--- src/rtl/hamming_snapshot_tx.sv ---
// hamming_snapshot_tx
//   Captures a snapshot of an external free-running counter whenever the
//   counting stage is switched off (falling edge of enable). It computes a
//   Hamming(7,4) parity triple for every 4-bit block of the snapshot and
//   streams a fixed-length frame of 16-bit words over a valid/ready
//   handshake:
//     word 0                  : {8'hA5, seq}
//     words 1 .. WIDTH/16     : snapshot, least-significant slice first
//     next PWORDS words       : parity, least-significant slice first,
//                               zero-padded above PARITY_BITS
//
// Ports
//   clk       rising-edge clock for all state
//   rst       synchronous, active-low reset
//   enable    counting-stage enable; its falling edge requests a snapshot
//   counter   live counter value (WIDTH bits)
//   clr_ovr   clears the sticky overrun flag
//   tx_ready  downstream accepts the current word
//   tx_valid  tx_data carries a frame word
//   tx_data   frame word (16 bits)
//   tx_last   final word of the frame
//   overrun   sticky; a snapshot request arrived while a frame was busy
//
// state | meaning
// ------+---------------------------------------------------------------
// IDLE  | waiting for a snapshot request; snapshot latched on the request
// LOAD  | parity computed from the latched snapshot, word index cleared
// SEND  | frame words presented; index advances on each accepted word
module hamming_snapshot_tx #(
  parameter int WIDTH       = 64,
  parameter int BLOCKS      = WIDTH / 4,
  parameter int PARITY_BITS = BLOCKS * 3,
  parameter int PWORDS      = (PARITY_BITS + 15) / 16
) (
  input  logic             clk,
  input  logic             rst,
  input  logic             enable,
  input  logic [WIDTH-1:0] counter,
  input  logic             clr_ovr,
  input  logic             tx_ready,
  output logic             tx_valid,
  output logic [15:0]      tx_data,
  output logic             tx_last,
  output logic             overrun
);

  localparam int CWORDS    = WIDTH / 16;
  localparam int FRAME_LEN = 1 + CWORDS + PWORDS;
  localparam int IDX_W     = $clog2(FRAME_LEN);
  localparam logic [IDX_W-1:0] LAST_IDX = IDX_W'(FRAME_LEN - 1);

  typedef enum logic [1:0] {
    IDLE = 2'd0,
    LOAD = 2'd1,
    SEND = 2'd2
  } state_t;

  state_t                 state_q, state_d;
  logic                   en_prev_q, en_prev_d;   // enable delayed one cycle
  logic [WIDTH-1:0]       snap_cnt_q, snap_cnt_d;
  logic [PARITY_BITS-1:0] parity_q, parity_d;
  logic [7:0]             seq_q, seq_d;
  logic [IDX_W-1:0]       idx_q, idx_d;
  logic                   overrun_q, overrun_d;

  logic                   req;
  logic                   drop;
  logic [16*PWORDS-1:0]   par_pad;
  logic [15:0]            frame_w [FRAME_LEN];

  // ------------------------------------------------------------------
  // State register
  // ------------------------------------------------------------------
  always_ff @(posedge clk) begin
    if (!rst) begin
      state_q    <= IDLE;
      en_prev_q  <= 1'b0;
      snap_cnt_q <= '0;
      parity_q   <= '0;
      seq_q      <= '0;
      idx_q      <= '0;
      overrun_q  <= 1'b0;
    end else begin
      state_q    <= state_d;
      en_prev_q  <= en_prev_d;
      snap_cnt_q <= snap_cnt_d;
      parity_q   <= parity_d;
      seq_q      <= seq_d;
      idx_q      <= idx_d;
      overrun_q  <= overrun_d;
    end
  end

  // ------------------------------------------------------------------
  // Next-state logic
  // ------------------------------------------------------------------
  always_comb begin
    state_d    = state_q;
    en_prev_d  = enable;
    snap_cnt_d = snap_cnt_q;
    parity_d   = parity_q;
    seq_d      = seq_q;
    idx_d      = idx_q;
    drop       = 1'b0;

    // en_prev_q is cleared by reset, so enable already low after release
    // cannot look like a falling edge.
    req = en_prev_q && !enable;

    case (state_q)
      IDLE: begin
        if (req) begin
          snap_cnt_d = counter;
          state_d    = LOAD;
        end
      end

      LOAD: begin
        for (int i = 0; i < BLOCKS; i++) begin
          parity_d[3*i+2] = snap_cnt_q[4*i] ^ snap_cnt_q[4*i+2] ^ snap_cnt_q[4*i+3];
          parity_d[3*i+1] = snap_cnt_q[4*i] ^ snap_cnt_q[4*i+1] ^ snap_cnt_q[4*i+3];
          parity_d[3*i]   = snap_cnt_q[4*i] ^ snap_cnt_q[4*i+1] ^ snap_cnt_q[4*i+2];
        end
        idx_d   = '0;
        state_d = SEND;
        drop    = req;
      end

      SEND: begin
        // A request on the very edge that accepts the last word is still
        // a drop: the FSM is busy until that edge has passed.
        drop = req;
        if (tx_ready) begin
          if (idx_q == LAST_IDX) begin
            state_d = IDLE;
            seq_d   = seq_q + 8'd1;
          end else begin
            idx_d = idx_q + 1'b1;
          end
        end
      end

      default: begin
        state_d = IDLE;
      end
    endcase

    // A drop wins over a simultaneous clear so no lost request goes unseen.
    if (drop) begin
      overrun_d = 1'b1;
    end else if (clr_ovr) begin
      overrun_d = 1'b0;
    end else begin
      overrun_d = overrun_q;
    end
  end

  // ------------------------------------------------------------------
  // Output decode (registered state only; tx_ready never reaches here)
  // ------------------------------------------------------------------
  always_comb begin
    par_pad                  = '0;
    par_pad[PARITY_BITS-1:0] = parity_q;

    for (int k = 0; k < FRAME_LEN; k++) begin
      frame_w[k] = '0;
    end
    frame_w[0] = {8'hA5, seq_q};
    for (int j = 0; j < CWORDS; j++) begin
      frame_w[1+j] = snap_cnt_q[16*j +: 16];
    end
    for (int j = 0; j < PWORDS; j++) begin
      frame_w[1+CWORDS+j] = par_pad[16*j +: 16];
    end

    tx_valid = (state_q == SEND);
    tx_last  = tx_valid && (idx_q == LAST_IDX);
    tx_data  = '0;
    if (tx_valid) begin
      for (int k = 0; k < FRAME_LEN; k++) begin
        if (idx_q == IDX_W'(k)) begin
          tx_data = frame_w[k];
        end
      end
    end
    overrun = overrun_q;
  end

endmodule

--- config.mk ---
export PLATFORM = ihp-sg13g2
export DESIGN_NAME = hamming_snapshot_tx
export DESIGN_NICKNAME = d
export VERILOG_FILES = /design/src/rtl/hamming_snapshot_tx.sv
export SDC_FILE = /design/constraint.sdc
export NUM_CORES = 1
export LEC_CHECK = 0
export BUFFER_PORTS_ARGS = -buffer_cell sg13g2_buf_2
export CORE_AREA = 35 35 269 272
export DETAILED_ROUTE_END_ITERATION = 12
export DIE_AREA = 0 0 304 307
export GPL_TIMING_DRIVEN = 0
export PLACE_DENSITY = 0.46
export SLEW_MARGIN = 40
export SYNTH_ARGS = -nofsm -noshare
export SYNTH_HDL_FRONTEND = slang
export SYNTH_SLANG_ARGS = --single-unit
--- constraint.sdc ---
create_clock -name clk -period 1.8 [get_ports clk]
set_input_delay 0 -clock clk [delete_from_list [all_inputs] [get_ports clk]]
set_output_delay 0 -clock clk [all_outputs]
set_load 0.02 [all_outputs]
==> results of run 1 <==
-- cell families (layout without fill, tap and decap cells) --
family | after synthesis | count (layout) | synth area share
AOI/OAI and AO/OA | 119 | 119 | 0.0902
buffers and inverters | 65 | 323 | 0.0631
muxes | 94 | 94 | 0.131
DFF | 127 | 127 | 0.461
and+or+nand+nor | 247 | 247 | 0.160
other | 1 | 127 | 0.000538
xor gates and xnor gates | 87 | 87 | 0.0936
-- area by class of cell --
cell class,count,share of cell area
inverters,10,0.00312
clock buffers,49,0.0809
flip-flops and latches,127,0.335
clock inverters,1,0.000293
multi-input cells,547,0.349
plain buffers,55,0.0442
tie cells,127,0.0496
repair buffers,208,0.138
-- sequential cells by signal, indices dropped and copies added, names as in the netlist --
signal	count
par_pad	48
state_q	2
snap_cnt_q	64
seq_q	8
overrun	1
en_prev_q	1
idx_q	3
-- Yosys cell counts (2+ instances only) --
cell type	number	area (um2)
dfrbpq_1	127	6220
and2_1	119	1080
mux2_1	91	1650
nand2_1	57	414
o21ai_1	56	508
xor2_1	47	682
xnor2_1	40	581
buf_2	22	200
a21oi_1	21	191
a22oi_1	21	228
nor2_1	19	138
buf_1	16	116
nand2b_1	14	127
a221oi_1	13	189
a21o_1	8	102
inv_1	8	43.5
nor2b_1	8	72.6
buf_16	6	272
buf_4	6	87.1
buf_8	5	118
nor3_1	5	45.4
and3_1	4	50.8
nand3_1	4	36.3
nand4_1	4	43.5
mux4_1	3	114
nor2b_2	3	38.1
nor4_1	3	32.7
inv_2	2	14.5
nand3b_1	2	25.4
or2_1	2	18.1
-- metrics by stage --
stage | setup TNS (ns) | cell area [um2] | instances | setup WS [ns] | hold slack, ns
finish | 0 | 18600 | 1124 | 0.152 | 0.172
CTS | 0 | 18400 | 1124 | 0.00320 | 0.163
floorplan | 0 | 14400 | 866 | 0.889 | 0.0865
detailed placement | -0.298 | 15500 | 1001 | -0.112 | 0.164
global route | 0 | 18600 | 1124 | 0.0206 | 0.146
global placement | 0 | 15200 | 952 | 0.604 | 0.162
-- worst max-delay path by stage --
stage              start             end  slack (ns)  cells after the start
2_1_floorplan  en_prev_q  snap_cnt_q[33]        0.89                      7
3_3_place_gp    idx_q[1]     tx_data[14]        0.60                      7
3_5_place_dp    idx_q[2]     tx_data[10]       -0.11                     11
4_1_cts         idx_q[1]      tx_data[6]       0.003                      8
5_1_grt         idx_q[1]      tx_data[6]        0.02                      8
6_report        idx_q[1]      tx_data[6]        0.15                      8
-- repair_timing --
item | in CTS | in global routing
setup endpoints to repair | 16 | 44
hold buffers | 73 | 0
hold endpoints to repair | 74 | 0
gates resized for setup | 36 | 23
pin swaps | 2 | 3
-- power by group through the flow --
stage / combinational [W] / clock [W] / sequential, W
after floorplan: 0.000283 / 0 / 0.00396
after global placement: 0.000394 / 0 / 0.00399
after detailed placement: 0.000412 / 0 / 0.00399
after CTS: 0.000517 / 0.00377 / 0.00396
after global routing: 0.000562 / 0.00391 / 0.00397
final: 0.000515 / 0.00371 / 0.00396
-- tightest hold or removal path: stages --
cell,delay [ns]
dlygate4sd3_1,0.37
buf_2,0.08
and2_1,0.06
-- metal layers --
layer / share of wire / vias up / GRT usage
Metal5: 0 / - / 0
Metal4: 0.029 / 0 / 0.00235
Metal3: 0.46 / 117 / 0.0922
Metal1: - / 3257 / -
Metal2: 0.51 / 2782 / 0.124
==> summary.md, run 1 <==
| Metric | Value |
|---|---|
| Startpoint type of the worst setup path | flop |
| Slew @ Worst Pin | between 0.2 and 0.3 ns |
| CTS tree | built |
| Unrepaired setup endpoints after global routing | false |
| # IOs | 88 |
| First-pass GRT wire length | 54600 um |
| Min cycle time layout | roughly 1.6 ns |
| Port Buf Inserts | 86 |
| Worst reg-to-reg path cell count | 7 |
| DRC Markers | 0 |
| Area Growth Syn to Fin | 37.8% |
| Crit Path Category | flop to output pin |
| Setup violators final | 0 |
| Core area | 53900 um2 |
| Slowest CP cell | mux2_1 |
| CP cell instances | buf_8 > buf_8 > buf_2 > buf_4 > mux2_1 > a221oi_1 > a21oi_2 > buf_2 |
| Vias per inst | between 5 and 6 |
| Worst hold stages | 3 |
| Die footprint | 93300 um2 |
| Sequential share of the synthesized area | 0.461 |
| Metal3 WL | 17800 um |
| Antenna viol nets, final | 0 |
| Ys flop type | dfrbpq_1 |
| Largest net degree at the start of global routing | 17 |
| Chip height | 307 um |
| Fin. Hold Viols | 0 |
| LEAKAGE | 2330 nW |
| Worst Skew | 0.0113 ns |
| Max-Cap Viols | 0 |
| GRT Overall Usage | 0.0539 |
| RR Startpoint | state_q[1] |
| Sequential share of power | 0.484 |
| Failing checks | max-fanout violations |
| Critical Path Fanout Max | 8 |
| Clk Latency, worst-skew pair | 0.38 ns |
| PwrDens | 440 nW/um2 |
| WP data required | 1.80 ns |
| Post-Route WL | 38500 um |
| Diode count | 0 |
| FP Rows | 61 |
| Initial antenna violation count | 0 |
| Wirelength per Cell | roughly 34 um |
| Outcome | finished with violations |
| Clock group share of total power | 0.453 |
| Metal2 WL | 19600 um |
| Pins over their fanout limit | 1 |
| # Post-CTS Setup Buffers | 0 |
| Total congestion overflow | 0 |
| Total clock buffers created by CTS | 49 |
| Worst path top cell family by delay | buffers and inverters |
| Synth cell types | 34 |
| Metal4 wire length | 1120 um |
| # fillers | 3500 |
| Synth warnings | 1 |
| Share of cells above drive strength 1 | 0.189 |
| H-tree depth | 5 |
| Switching Fraction | 0.165 |
| Psw | roughly 0.0013 W |
| CTS max path bufs | 3 |
| Pwr Total | approximately 0.008 W |
| Clk pin slew, worst setup/hold paths | 0.02 ns |
| Final core utilization | 0.345 |
| TritonCTS Sinks | 127 |
| TritonRoute pass-1 iters | 4 |
| Final Slew Violations | 0 |
| Multi-input logic area | 6490 um2 |
| Tap cells | 0 |
| Initial Utilization | 0.250 |
| Die Wd | between 300 and 400 um |
| Worst Min Path Start | enable |
| Commonest non-fill, non-tap cells in the layout | dfrbpq_1, tiehi, and2_1 |
| R2R Path End | snap_cnt_q[52] |
| Combinational group share of total power | 0.063 |
| Routability congestion estimate | 0.518 |
| Worst path bufs/invs | 5 |
| Syn Inst Count | 740 |
| CP max stage delay | 0.20 ns |
| DR iter-0 viols | approximately 270 |
| Part of the cycle the worst path needs | 0.915 |
| VDD IR max | 0.0159 V |
| Netlist Area Pre-Place | between 10000 and 15000 um2 |
| Crit. End Element | output pin |
| Seq cells post-synth | 127 |
| Hpwl dp | ~32000 um |
| FF+latch area | 6220 um2 |
| Via count | 6156 |
| Hold crit path type | primary input to flop |
| Worst Path Arrival | between 1.5 and 2 ns |
| Fin nets | 1194 |
| R2r setup slk | 0.23 ns |
| Min-Delay Endpoint | en_prev_q |
| CTS root buffer | buf_8 |
| Vias in the first global route | 6673 |
| Worst slew margin | 0.888 |
| Syn avg cell area | 18.2 um2 |
| Max Freq | ~610 MHz |
| Total internal power | 0.00684 W |
No activity file was read; power rests on OpenSTA's default activity.
==> run 2, diff against run 1 <==
BUFFER_PORTS_ARGS = -buffer_cell sg13g2_buf_1   (was -buffer_cell sg13g2_buf_2)
==> run 2 against run 1 <==
  * Cell area decreased by 1.0%
  * The run still ends with max-fanout violations unresolved
  * Critical path depth increased by 2
  * Clock skew decreased by 0.0028 ns
  * Combinational power decreased by 3%
  * Sequential cell count unchanged
  * Routed wire length decreased by 0.15%
  * Highest routed layer is now Metal5
==> summary.md, run 2 (synthesized netlist as in run 1, its figures left out) <==
| Metric | Value |
|---|---|
| Outcome | finished with violations |
| Failing checks | max-fanout violations |
| Diode count | 0 |
| Worst Path Arrival | 1.71 ns |
| Antenna viol nets, final | 0 |
| PwrDens | 445 nW/um2 |
| Fin nets | 1197 |
| Post-Route WL | 38400 um |
| Pins over their fanout limit | 1 |
| Fin Setup TNS | 0 ns |
| Largest register FFs | 64 |
| Total congestion overflow | 0 |
| Part of the cycle the worst path needs | 0.948 |
| Hpwl dp | 31300 um |
| Worst hold stages | 3 |
| Worst Skew | 0.00855 ns |
| Setup violators final | 0 |
| GRT Overall Usage | 0.0541 |
| R2R Path End | snap_cnt_q[52] |
| Worst reg-to-reg path cell count | 7 |
| Critical Path Fanout Max | 8 |
| Crit Path Category | flop to output pin |
| CTS root buffer | buf_8 |
| Clk Latency, worst-skew pair | between 0.3 and 0.4 ns |
| Wirelength per Cell | 34.1 um |
| First-pass GRT wire length | 54600 um |
| TritonRoute pass-1 iters | 4 |
| # IOs | 88 |
| CTS tree | built |
| Commonest non-fill, non-tap cells in the layout | dfrbpq_1, tiehi, buf_1 |
| LEAKAGE | roughly 2300 nW |
| Vias in the first global route | approximately 6600 |
| CTS max path bufs | 3 |
| Area Growth Syn to Fin | 36.4% |
| Tap cells | 0 |
| Metal4 usage | 0.00181 |
| Worst slew margin | 0.869 |
| Crit. End Element | output pin |
| Worst Min Path Start | enable |
| DRC Markers | 0 |
| Chip height | 307 um |
| WP data required | 1.80 ns |
| FP Rows | 61 |
| Core area | roughly 54000 um2 |
| Largest net degree at the start of global routing | 17 |
| Min-Delay Endpoint | en_prev_q |
| Final Slew Violations | 0 |
| DR iter-0 viols | 277 |
| Routability congestion estimate | slightly above 0.5 |
| # fillers | 3528 |
| Vias per inst | roughly 5.4 |
| Share of cells above drive strength 1 | 0.119 |
| FF+latch area | 6220 um2 |
| Pwr Total | about 0.0082 W |
| TritonCTS Sinks | 127 |
| Metal2 usage | 0.125 |
| Min cycle time layout | 1.71 ns |
| Slew @ Worst Pin | 0.328 ns |
| Final core utilization | 0.341 |
| Fin. Hold Viols | 0 |
| RR Startpoint | state_q[1] |
| Via count | 6060 |
| Startpoint type of the worst setup path | flop |
| Multi-input logic area | 6470 um2 |
| H-tree depth | 5 |
| VDD IR max | 0.0105 V |
| Biggest register | snap_cnt_q |
| Metal3 Use GR | 0.0922 |
| R2r setup slk | ~0.24 ns |
| Hold crit path type | primary input to flop |
| Initial antenna violation count | 0 |
| Total clock buffers created by CTS | 49 |
| Initial Utilization | 0.250 |
| Clk pin slew, worst setup/hold paths | 0.03 ns |
| Peak-usage layer in the global routing report | Metal2 |
| Max-Cap Viols | 0 |
| Die footprint | between 90000 and 100000 um2 |
| Port Buf Inserts | 86 |
| Max Freq | 586 MHz |
| Die Wd | a little over 300 um |
run 2: cell count changes in the layout (fill, tap and decap cells not counted), sizes merged:
cell	delta
buf	+3
run 2: how the worst max path moves through the flow:
stage                         start        endpoint  slack, ns  cells past startpoint
after floorplan           en_prev_q  snap_cnt_q[33]       0.89                      7
after global placement     idx_q[1]     tx_data[14]       0.58                      7
after detailed placement   idx_q[2]     tx_data[10]      -0.16                     11
after CTS                  idx_q[0]     tx_data[14]    -0.0008                     10
after global routing       idx_q[2]      tx_data[2]     -0.006                     10
final                      idx_q[2]     tx_data[10]       0.09                     10
run 2: timing repair:
item | 4_1_cts | 5_1_grt
gates resized for setup | 43 | 18
endpoints found under the hold margin | 74 | 0
hold buffers | 73 | 0
setup buffers | 3 | 0
endpoints found under the setup margin | 16 | 42
pin swaps | 4 | 6
run 2: area by class of cell:
class	count	share of cell area
buffer	55	0.0439
clock buffer	49	0.0818
clock inverter	1	0.000296
inverter	10	0.00316
multi-input combinational	547	0.351
sequential	127	0.338
tie	127	0.0501
timing repair buffer	211	0.131
run 2: through the flow:
stage / hold slack [ns] / setup slack, ns / instances / instance area, um2
after floorplan: 0.0865 / 0.889 / 866 / 14400
after global placement: 0.164 / 0.584 / 952 / 15000
after detailed placement: 0.170 / -0.159 / 1001 / 15400
after CTS: 0.164 / -0.000817 / 1127 / 18300
after global routing: 0.156 / -0.00591 / 1127 / 18400
final: 0.171 / 0.0944 / 1127 / 18400
run 2: critical path: stages, from the launching register on:
cell and delay, ns:
dfrbpq_1 0.19, buf_8 0.08, buf_4 0.12, buf_4 0.12, buf_8 0.09, buf_2 0.10
buf_4 0.13, a22oi_1 0.08, a22oi_1 0.17, a21oi_2 0.14, buf_8 0.11
run 2: routing by layer:
| metal | part of all wire | vias up | wire, um |
|---|---|---|---|
| Metal2 | 0.51 | 2700 | 19500 |
| Metal3 | 0.47 | 86 | 17900 |
| Metal1 | - | 3264 | - |
| Metal4 | 0.023 | 10 | 896 |
| Metal5 | 0.0024 | - | 93 |
run 2: report_power, final:
part	switching, W	internal, W
clock	0.00110	0.00263
sequential	0.0000587	0.00390
combinational	0.000211	0.000286
total	0.00137	0.00682
